==> src/rtl/sc_run_controller.sv <==
// sc_run_controller: generates the per-cycle commit enable for the single-cycle
// CPU. Supports free-run, single-step, fixed-length burst, and a PC breakpoint.
//
//   state | meaning
//   ------+--------------------------------------------------------------
//   IDLE  | CPU held; waiting for run switch, step press or burst start
//   RUN   | free-run while the run switch is high, until halt/breakpoint
//   STEP  | commit exactly one instruction, then back to IDLE
//   BURST | commit a loaded number of instructions, then back to IDLE
module sc_run_controller #(
    parameter int SYNC_STAGES = 2,
    parameter int CNT_W       = 16
) (
    input  logic             clock,
    input  logic             resetn,
    input  logic             run_sw,
    input  logic             step_btn,
    input  logic             burst_go,
    input  logic [CNT_W-1:0] burst_len,
    input  logic             halt_req,
    input  logic             bp_en,
    input  logic [31:0]      bp_addr,
    input  logic [31:0]      pc,
    output logic             cpu_en,
    output logic [1:0]       state,
    output logic             bp_hit,
    output logic [31:0]      inst_count
);

    typedef enum logic [1:0] {
        S_IDLE  = 2'b00,
        S_RUN   = 2'b01,
        S_STEP  = 2'b10,
        S_BURST = 2'b11
    } state_t;

    state_t                 r_state, w_state_nxt;
    logic [SYNC_STAGES-1:0] r_run_sync;
    logic [SYNC_STAGES-1:0] r_step_sync;
    logic                   r_step_prev;
    logic [CNT_W-1:0]       r_cnt, w_cnt_nxt;
    logic                   r_armed, w_armed_nxt;
    logic                   r_run_block, w_run_block_nxt;
    logic                   r_bp_hit, w_bp_hit_nxt;
    logic [31:0]            r_inst_cnt;

    logic w_run_s;
    logic w_step_s;
    logic w_step_pulse;
    logic w_bp_match;
    logic w_stop;
    logic w_cpu_en;

    assign w_run_s      = r_run_sync[SYNC_STAGES-1];
    assign w_step_s     = r_step_sync[SYNC_STAGES-1];
    assign w_step_pulse = w_step_s & ~r_step_prev;

    // armed keeps a resumed run from re-stopping on the instruction it stopped at
    assign w_bp_match = bp_en & r_armed & (pc == bp_addr);
    assign w_stop     = halt_req | w_bp_match;

    // Commit enable is purely combinational so a stop suppresses this very cycle
    always_comb begin
        w_cpu_en = 1'b0;
        case (r_state)
            S_RUN:   w_cpu_en = w_run_s & ~w_stop;
            S_STEP:  w_cpu_en = ~halt_req;
            S_BURST: w_cpu_en = ~w_stop;
            default: w_cpu_en = 1'b0;
        endcase
    end

    // Synchronizers for the asynchronous switch and button, plus step edge history
    always_ff @(posedge clock or negedge resetn) begin
        if (!resetn) begin
            r_run_sync  <= '0;
            r_step_sync <= '0;
            r_step_prev <= 1'b0;
        end else begin
            r_run_sync  <= {r_run_sync[SYNC_STAGES-2:0], run_sw};
            r_step_sync <= {r_step_sync[SYNC_STAGES-2:0], step_btn};
            r_step_prev <= w_step_s;
        end
    end

    // Next-state and side-register updates
    always_comb begin
        w_state_nxt     = r_state;
        w_cnt_nxt       = r_cnt;
        w_armed_nxt     = r_armed | w_cpu_en;
        w_run_block_nxt = r_run_block;
        w_bp_hit_nxt    = r_bp_hit;
        case (r_state)
            S_IDLE: begin
                if (halt_req) begin
                    w_state_nxt = S_IDLE;
                end else if (w_run_s && !r_run_block) begin
                    w_state_nxt  = S_RUN;
                    w_armed_nxt  = 1'b0;
                    w_bp_hit_nxt = 1'b0;
                end else if (w_step_pulse) begin
                    w_state_nxt  = S_STEP;
                    w_bp_hit_nxt = 1'b0;
                end else if (burst_go && (burst_len != '0)) begin
                    w_state_nxt  = S_BURST;
                    w_cnt_nxt    = burst_len;
                    w_armed_nxt  = 1'b0;
                    w_bp_hit_nxt = 1'b0;
                end
            end
            S_RUN: begin
                if (w_stop) begin
                    w_state_nxt     = S_IDLE;
                    w_run_block_nxt = 1'b1;
                    w_bp_hit_nxt    = w_bp_match & ~halt_req;
                end else if (!w_run_s) begin
                    w_state_nxt = S_IDLE;
                end
            end
            S_STEP: begin
                w_state_nxt = S_IDLE;
            end
            S_BURST: begin
                if (w_stop) begin
                    w_state_nxt  = S_IDLE;
                    w_cnt_nxt    = '0;
                    w_bp_hit_nxt = w_bp_match & ~halt_req;
                end else if (r_cnt == CNT_W'(1)) begin
                    w_state_nxt = S_IDLE;
                    w_cnt_nxt   = '0;
                end else begin
                    w_cnt_nxt = r_cnt - CNT_W'(1);
                end
            end
            default: w_state_nxt = S_IDLE;
        endcase
        // Lowering the switch is what re-enables free-run after a stop
        if (!w_run_s) begin
            w_run_block_nxt = 1'b0;
        end
    end

    // State register and controller flags
    always_ff @(posedge clock or negedge resetn) begin
        if (!resetn) begin
            r_state     <= S_IDLE;
            r_cnt       <= '0;
            r_armed     <= 1'b0;
            r_run_block <= 1'b0;
            r_bp_hit    <= 1'b0;
        end else begin
            r_state     <= w_state_nxt;
            r_cnt       <= w_cnt_nxt;
            r_armed     <= w_armed_nxt;
            r_run_block <= w_run_block_nxt;
            r_bp_hit    <= w_bp_hit_nxt;
        end
    end

    // Committed-instruction counter, wraps naturally at 32 bits
    always_ff @(posedge clock or negedge resetn) begin
        if (!resetn) begin
            r_inst_cnt <= '0;
        end else if (w_cpu_en) begin
            r_inst_cnt <= r_inst_cnt + 32'd1;
        end
    end

    assign cpu_en     = w_cpu_en;
    assign state      = r_state;
    assign bp_hit     = r_bp_hit;
    assign inst_count = r_inst_cnt;

endmodule

==> config.mk <==
export PLATFORM = asap7
export DESIGN_NAME = sc_run_controller
export DESIGN_NICKNAME = d
export VERILOG_FILES = /design/src/rtl/sc_run_controller.sv
export SDC_FILE = /design/constraint.sdc
export NUM_CORES = 1
export LEC_CHECK = 0
export BUFFER_PORTS_ARGS = -buffer_cell BUFx4_ASAP7_75t_R
export CAP_MARGIN = 10
export CORE_ASPECT_RATIO = 1.5
export CORE_MARGIN = 3
export CORE_UTILIZATION = 40
export CORNER = TC
export CTS_BUF_LIST = BUFx8_ASAP7_75t_R BUFx16f_ASAP7_75t_R
export DETAILED_ROUTE_END_ITERATION = 8
export PLACE_DENSITY = 0.74
export SLEW_MARGIN = 20
export SYNTH_ARGS = -nofsm -noshare
export SYNTH_HDL_FRONTEND = slang
export SYNTH_SLANG_ARGS = --single-unit
==> constraint.sdc <==
# times in ps, capacitances in fF
create_clock -name clock -period 499 [get_ports clock]
set_clock_uncertainty 15 [all_clocks]
set_input_delay 24.95 -clock clock [delete_from_list [all_inputs] [get_ports clock]]
set_output_delay 24.95 -clock clock [all_outputs]
set_load 2 [all_outputs]
# Yosys cells after proc, flatten, opt, wreduce, memory -nomap -nowiden
# Index checks and enable logic that the tools add are counted.
[word_totals]
reg_bits = 58
rom_bits = 0
mem_count = 0
output_inout_bits = 36
ram_bits = 0
latchBits = 0
[classes]
shift = 0
n_bitwise = 10
n_reduce_logical = 12
addsub = 2
div = 0
eq_ne = 16
n_mul = 0
mux = 31
magnitude_cmp = 0
[op_table]
columns = ["cell", "n"]
rows = [
  ["$mux 16", 6],
  ["$add 32x1->32 const B", 1],
  ["$eq 32x32->1", 1],
  ["$pmux 16 s2", 1],
  ["$eq 16x1->1 const B", 1],
  ["$mux 2", 8],
  ["$reduce_bool 16->1", 1],
  ["$sub 16x1->16 const B", 1],
  ["$mux 1", 13],
  ["$ne 2x2->1 const B", 4],
  ["$pmux 2 s4", 1],
  ["$ne 2x1->1 const B", 3],
  ["$ne 3x3->1 const B", 2],
  ["$and 1x1->1", 5],
  ["$ne 5x5->1 const B", 1],
  ["$reduce_and 5->1", 1],
  ["$eq 2x2->1 const B", 2],
  ["$ne 4x4->1 const B", 1],
  ["$reduce_and 4->1", 1],
  ["$reduce_bool 2->1", 2],
  ["$not 1->1", 3],
  ["$pmux 1 s3", 1],
  ["$reduce_and 3->1", 1],
  ["$eq 2x1->1 const B", 1],
  ["7 further kinds", 9],
]

# Logic depth before layout (Yosys ltp)
# Gate-level depths: netlist of run 1.
[logic_depth]
ltp_word = 12
mapped_depth = 10
ltp_nobuf = 9

# Least setup slack after synthesis of run 1
# OpenSTA, ideal clock, no wires.
[synth_timing]
kind = "register to register"
startpoint = "register r_inst_cnt[0], in the netlist inst_count[0]"
endpoint = "register r_inst_cnt[31], in the netlist inst_count[31]"
slack_ps = 64.8
stages_incl_launch_ff = 10
period_less_slack_ps = 434.2
path_buffers = 1
arrival_time_ps = 393.0
setup_ps = 26.2
cell_sequence = "DFFASRHQNx1 OR5x1 OR2x2 OR3x1 OR3x2 OR5x1 BUFx3 OR4x1 OR3x1 XNOR2x1"
[synth_between]
elab_chain_cells = 1
[synth_lines]
columns = ["item", "line", "text"]
rows = [
  ["start, declared", "45", "logic [31:0] r_inst_cnt;"],
  ["start signal, assigned", "165", "r_inst_cnt <= r_inst_cnt + 32'd1;"],
  ["$add 32x1->32", "165", ""],
]
# Every way passes these cells.
# A chain may end at the register's enable or synchronous reset.

# Worst setup path after layout of run 1
# Ends and elaborated chain as after synthesis.

==> results.yml, run 1 <==
clock_network:
  cts.sinks: 58
  cts-root-buf: "BUFx8"
  clock_path_buffers: 2
  cts_tree: "done"
  cts_resized: 0
  ctsHoldBuffers: 7
  htreeDepth: 3
  clock_latency_ps: 52
  cts_made_buffers: 9
  cts_setup_buffers: 0
  path_clk_slew_ps: 13
synthesis:
  yosysTopAreaCell: "DFFASRHQNx1"
  syn_inst: 376
  ys_async_sr_fraction: 1.00
  synth_cell_types: 30
  syn_avg_cell_area_um2: 0.139
  ys_warn_count: 1
  ys.flop_type: "DFFASRHQNx1"
  ys_top_cells_by_area: "DFFASRHQNx1 (42%), XNOR2x2 (7.1%), INVx1 (6.7%)"
  synth_area_um2: 52.1
  synth-seq-cells: 58
  synth_top_area_frac: 0.422
  seq_area_frac_synth: 0.422
power:
  leakage_nw: 57.3
  peakVddDrop_uv: 2040
  pwr-share-comb: 0.324
  switching_share: 0.328
  total_power_mw: 0.438
  p_seq_frac: 0.403
  p_per_area_nw_per_um2: 6100
  power_switching_mw: 0.144
  clkPwrFrac: 0.272
  intPower_mw: 0.295
sta:
  hold_viol: 0
  clock.fmax_mhz: 2210
  worst_pin_slew_ps: 151
  post-route-period-util: 0.906
  relSlewSlack: 0.530
  finalCriticalPeriod_ps: 452
  report.final.slew_viol_count: 0
  setup_ws_ps: 46.8
  setup_viol: 0
  setup-tns-final_ps: 0
  rsz0062_at_grt: "no"
routing:
  drc: 0
  firstDrtPassIters: 4
  drt-total-wl_mm: 1.39
  via_count: 4182
  detail-route-antenna-nets: 0
  drt-vias-per-instance: 6.27
  wl_per_cell_um: 2.08
  drt-initial-drc-count: 52
outcome:
  status: "complete, no violations"
placement:
  dpl_cell_area_um2: 69.2
  dp_hpwl_mm: 1.17
  io_buffers: 122
  dp_slack_ps: 46.6
  place.gp.congestion: 0.556
  placed_cells: 643
setup_path:
  start_kind: "flop"
  worstPathMaxFanout: 8
  critPathRequiredTime_ps: 517
  critPathKind: "reg -> reg"
  crit_path_end_kind: "flop"
  worstPathArrival_ps: 470
layout:
  fill_cells: 689
  fin_nets: 650
  syn2layout_area_growth_pct: 37.9
  stdcell_area_um2: 71.8
  stdcell_count: 667
  layout-drive-gt1-share: 0.384
  antenna_cells: 0
floorplanning:
  die_x_um: 15.3
  core_um2: 125
  die_area_um2: 306
  design.portCount: 123
  row_count: 50
  die_y_um: 20.0
  start_util: 0.416
min_path:
  min-delay-path-class: "in -> reg"
global_routing:
  grt_overflow: 0
  grt_pass1_wl_mm: 2.09
  grt_max_degree: 59
  grt_usage: 0.0538
  grt_pass1_vias: 4159
run:
  maxCapViolCount: 0
==> power by group through the flow <==
| stage | Combinational [mW] | Clock (mW) | Sequential [mW] |
|---|---|---|---|
| 2_1_floorplan | 0.100 | 0 | 0.172 |
| 3_3_place_gp | 0.140 | 0 | 0.178 |
| 3_5_place_dp | 0.141 | 0 | 0.179 |
| 4_1_cts | 0.142 | 0.121 | 0.177 |
| 5_1_grt | 0.149 | 0.126 | 0.179 |
| 6_report | 0.142 | 0.119 | 0.177 |
==> flip-flops by register name (all words and copies together), names as in the netlist <==
name	count
inst_count	32
r_step_sync	2
r_cnt	16
r_step_prev	1
r_run_sync	2
bp_hit	1
r_armed	1
r_run_block	1
state	2
==> synthesized netlist by cell type (all sizes together), types with 7 or more instances <==
cell and number:
AND2 16, AND3 10, AND4 7, AO21 24
AO22 10, AO32 12, BUF 13, DFFASRHQN 58
INV 80, NAND2 7, OR3 23, OR4 21
OR5 11, XNOR2 25, XOR2 21
==> critical path, cell delays in order, from the launching register on <==
cell,delay (ps)
DFFASRHQNx1,77
OR5x1,50
OR2x2,35
OR3x1,39
OR3x2,47
OR5x1,71
OR4x1,49
OR3x1,35
XNOR2x1,13
==> placed cells by master, fill, tap and decap left out, types with 5 or more instances in the layout <==
cell	count
NAND2x1	7
BUFx4	122
XOR2x2	21
AND3x1	10
OR3x1	22
BUFx8	10
AND2x2	16
XNOR2x2	23
AND4x1	7
AO21x1	24
DFFASRHQNx1	58
OA21x2	6
AO32x1	12
BUFx2	9
AO22x1	10
NOR2x1	5
OAI22x1	5
TIEHIx1	58
OAI21x1	5
INVx1	82
OR5x1	11
OR4x1	21
==> worst paths after layout <==
kind / from / end / slack, ps / depth (start not counted)
worst max-delay path: inst_count[0] / inst_count[31] / 47 / 8
worst min-delay path: burst_len[7] / r_cnt[7] / 5 / 3
worst max register to register: inst_count[0] / inst_count[31] / 47 / 8
worst min register to register: r_run_sync[0] / r_run_sync[1] / 34 / 1
max in group asynchronous: resetn / r_run_block / 415 / 3
min in group asynchronous: resetn / r_cnt[5] / 12 / 3
==> kinds of logic after synthesis <==
family | Yosys count | share of synthesized area
other | 1 | 0.000839
buffers and inverters | 93 | 0.0856
AND/OR/NAND/NOR | 105 | 0.191
flip-flops | 58 | 0.422
XOR/XNOR | 46 | 0.142
AO/OA/AOI/OAI | 73 | 0.158
==> stage by stage <==
step | hold WS, ps | util
floorplan | -11.2 | -
global placement | 22.7 | 0.552
detailed placement | 22.7 | 0.552
CTS | 0.0462 | 0.572
global route | 2.98 | 0.573
finish | 5.04 | 0.573
==> layer usage <==
layer / share of wire / global-route usage / wire (um) / vias up
M6: 0 / 0 / 0 / 0
M5: 0.16 / 0.0543 / 226 / 2
M2: 0.26 / 0.0812 / 366 / 2192
M1: - / - / - / 1599
M3: 0.47 / 0.104 / 649 / 247
M4: 0.11 / 0.0273 / 147 / 142
M7: 0 / 0 / 0 / -
==> final cells by class <==
class / instances / area, um^2 / area share
Clock buffer: 10 / 1.75 / 0.0244
Tap cell: 100 / 2.92 / 0.0406
Inverter: 80 / 3.50 / 0.0487
Multi-Input combinational cell: 224 / 25.6 / 0.357
Tie cell: 58 / 2.54 / 0.0353
Timing Repair Buffer: 132 / 13.3 / 0.184
Clock inverter: 5 / 0.277 / 0.00386
Sequential cell: 58 / 22.0 / 0.306
No activity file was read; power rests on OpenSTA's default activity.
==> inputs of run 2 (changes only) <==
Settings changed: CORE_UTILIZATION 40 to 53, GPL_TIMING_DRIVEN set to 0, PLACE_DENSITY 0.74 to 0.91.
==> results.yml, run 2 (synthesis gave the netlist of run 1 again) <==
clock_network:
  cts_setup_buffers: 0
  cts-root-buf: "BUFx8"
  clock_path_buffers: 2
  cts.sinks: 58
  path_clk_slew_ps: 14
  htreeDepth: 3
  clock_latency_ps: 52
  cts_tree: "done"
  cts_made_buffers: 9
sta:
  hold_viol: 0
  clock.fmax_mhz: 2180
  setup_viol: 0
  relSlewSlack: 0.548
  setup-tns-final_ps: 0
  report.final.slew_viol_count: 0
  finalCriticalPeriod_ps: 458
  post-route-period-util: 0.918
  worst_pin_slew_ps: 145
  rsz0062_at_grt: "no"
floorplanning:
  die_x_um: 14.1
  row_count: 44
  die_y_um: 18.1
  design.portCount: 123
  die_area_um2: 256
  start_util: 0.545
  core_um2: 95.6
global_routing:
  grt_usage: 0.0677
  grt_pass1_wl_mm: 2.18
  gr-usage-m4: 0.0379
  top_usage_layer: "M3"
  m2_usage: 0.0984
  grt_overflow: 0
  gr-usage-m3: 0.141
  grt_max_degree: 59
  grt_pass1_vias: 4367
power:
  peakVddDrop_uv: 2000
  p_per_area_nw_per_um2: 6140
  leakage_nw: 58.5
layout:
  fin_nets: 661
  final_common_cell: "BUFx4"
  fin_util: 0.756
  largest_register_ffs: 32
  final_cell_mix: "BUFx4 (122), INVx1 (83), DFFASRHQNx1 (58), TIEHIx1 (58), AO21x1 (24)"
  fill_cells: 461
  syn2layout_area_growth_pct: 38.7
  layout-drive-gt1-share: 0.396
  antenna_cells: 0
setup_path:
  r2r-end: "inst_count[31]"
  r2r-start: "inst_count[0]"
  crit_path_end_kind: "flop"
  start_kind: "flop"
  critPathRequiredTime_ps: 516
  critPathKind: "reg -> reg"
  worstPathMaxFanout: 8
  rrSetupSlack_ps: 41
  r2r_cells: 9
  worstPathArrival_ps: 475
routing:
  drt-vias-per-instance: 6.56
  drc: 0
  wl_per_cell_um: 2.19
  via_count: 4373
  detail-route-antenna-nets: 0
  drt-initial-drc-count: 79
  drt-total-wl_mm: 1.46
  firstDrtPassIters: 4
outcome:
  status: "complete, no violations"
placement:
  dp_hpwl_mm: 1.23
  io_buffers: 122
  place.gp.congestion: 0.605
min_path:
  hp-start: "run_sw"
  min-delay-path-class: "in -> reg"
  hold_end: "r_run_sync[0]"
  holdPathStages: 3
run:
  maxCapViolCount: 0
-- run 2: changes by cell type in the layout (fill, tap and decap cells not counted) --
| cell | change |
|---|---|
| INVx2 | +1 |
| BUFx6f | -1 |
| BUFx3 | +1 |
| INVx1 | +1 |
| BUFx2 | +11 |
| INVx3 | -1 |
-- run 2: cell type report --
type                            instances  area (um^2)  area share
Clock inverter                          6        0.306     0.00424
Inverter                               80         3.50      0.0484
Sequential cell                        58         22.0       0.304
Multi-Input combinational cell        224         25.6       0.355
Tap cell                               88         2.57      0.0355
Clock buffer                           10         1.75      0.0242
Timing Repair Buffer                  130         13.0       0.180
Tie cell                               58         2.54      0.0351
Buffer                                 13        0.962      0.0133
-- run 2: how the worst max path moves through the flow --
stage                           endpoint           from  depth (start not counted)  slack, ps
after floorplan           inst_count[31]  inst_count[0]                          9         65
after detailed placement  inst_count[31]  inst_count[0]                          9         42
after CTS                 inst_count[31]  inst_count[0]                          9         43
final                     inst_count[31]  inst_count[0]                          9         41
after global placement    inst_count[31]  inst_count[0]                          9         46
after global routing      inst_count[31]  inst_count[0]                          9         31
-- run 2: timing repair --
action,4_1_cts,5_1_grt
resized for setup,0,0
endpoints found under the hold margin,62,3
setup endpoints to repair,0,0
hold buffers,6,2
-- run 2: through the flow --
stage	cell area, um^2	hold WS, ps	setup WS, ps	instances	total power [mW]
floorplan	54.6	-11.2	64.8	433	0.273
global route	72.3	0.766	31.3	667	0.458
global placement	69.6	22.5	46.2	643	0.319
finish	72.3	3.05	41.1	667	0.444
detailed placement	69.6	22.6	41.9	643	0.323
CTS	72.1	0.0572	43.0	665	0.443
-- run 2: worst max-delay path, cell delays in order, from the launching register on --
cell and delay (ps):
DFFASRHQNx1 77, OR5x1 52, OR2x2 36, OR3x1 40
OR3x2 48, OR5x1 49, BUFx3 27, OR4x1 42
OR3x1 35, XNOR2x1 14
-- run 2: routing by layer --
layer	wire, um	up-vias
M5	221	7
M2	350	2213
M7	0	-
M3	700	376
M1	-	1622
M6	1	0
M4	189	155
-- run 2: report_power, final --
part,switching [mW],internal [mW]
combinational,0.0674,0.0809
sequential,0.0299,0.145
clock,0.0499,0.0700
total,0.147,0.296
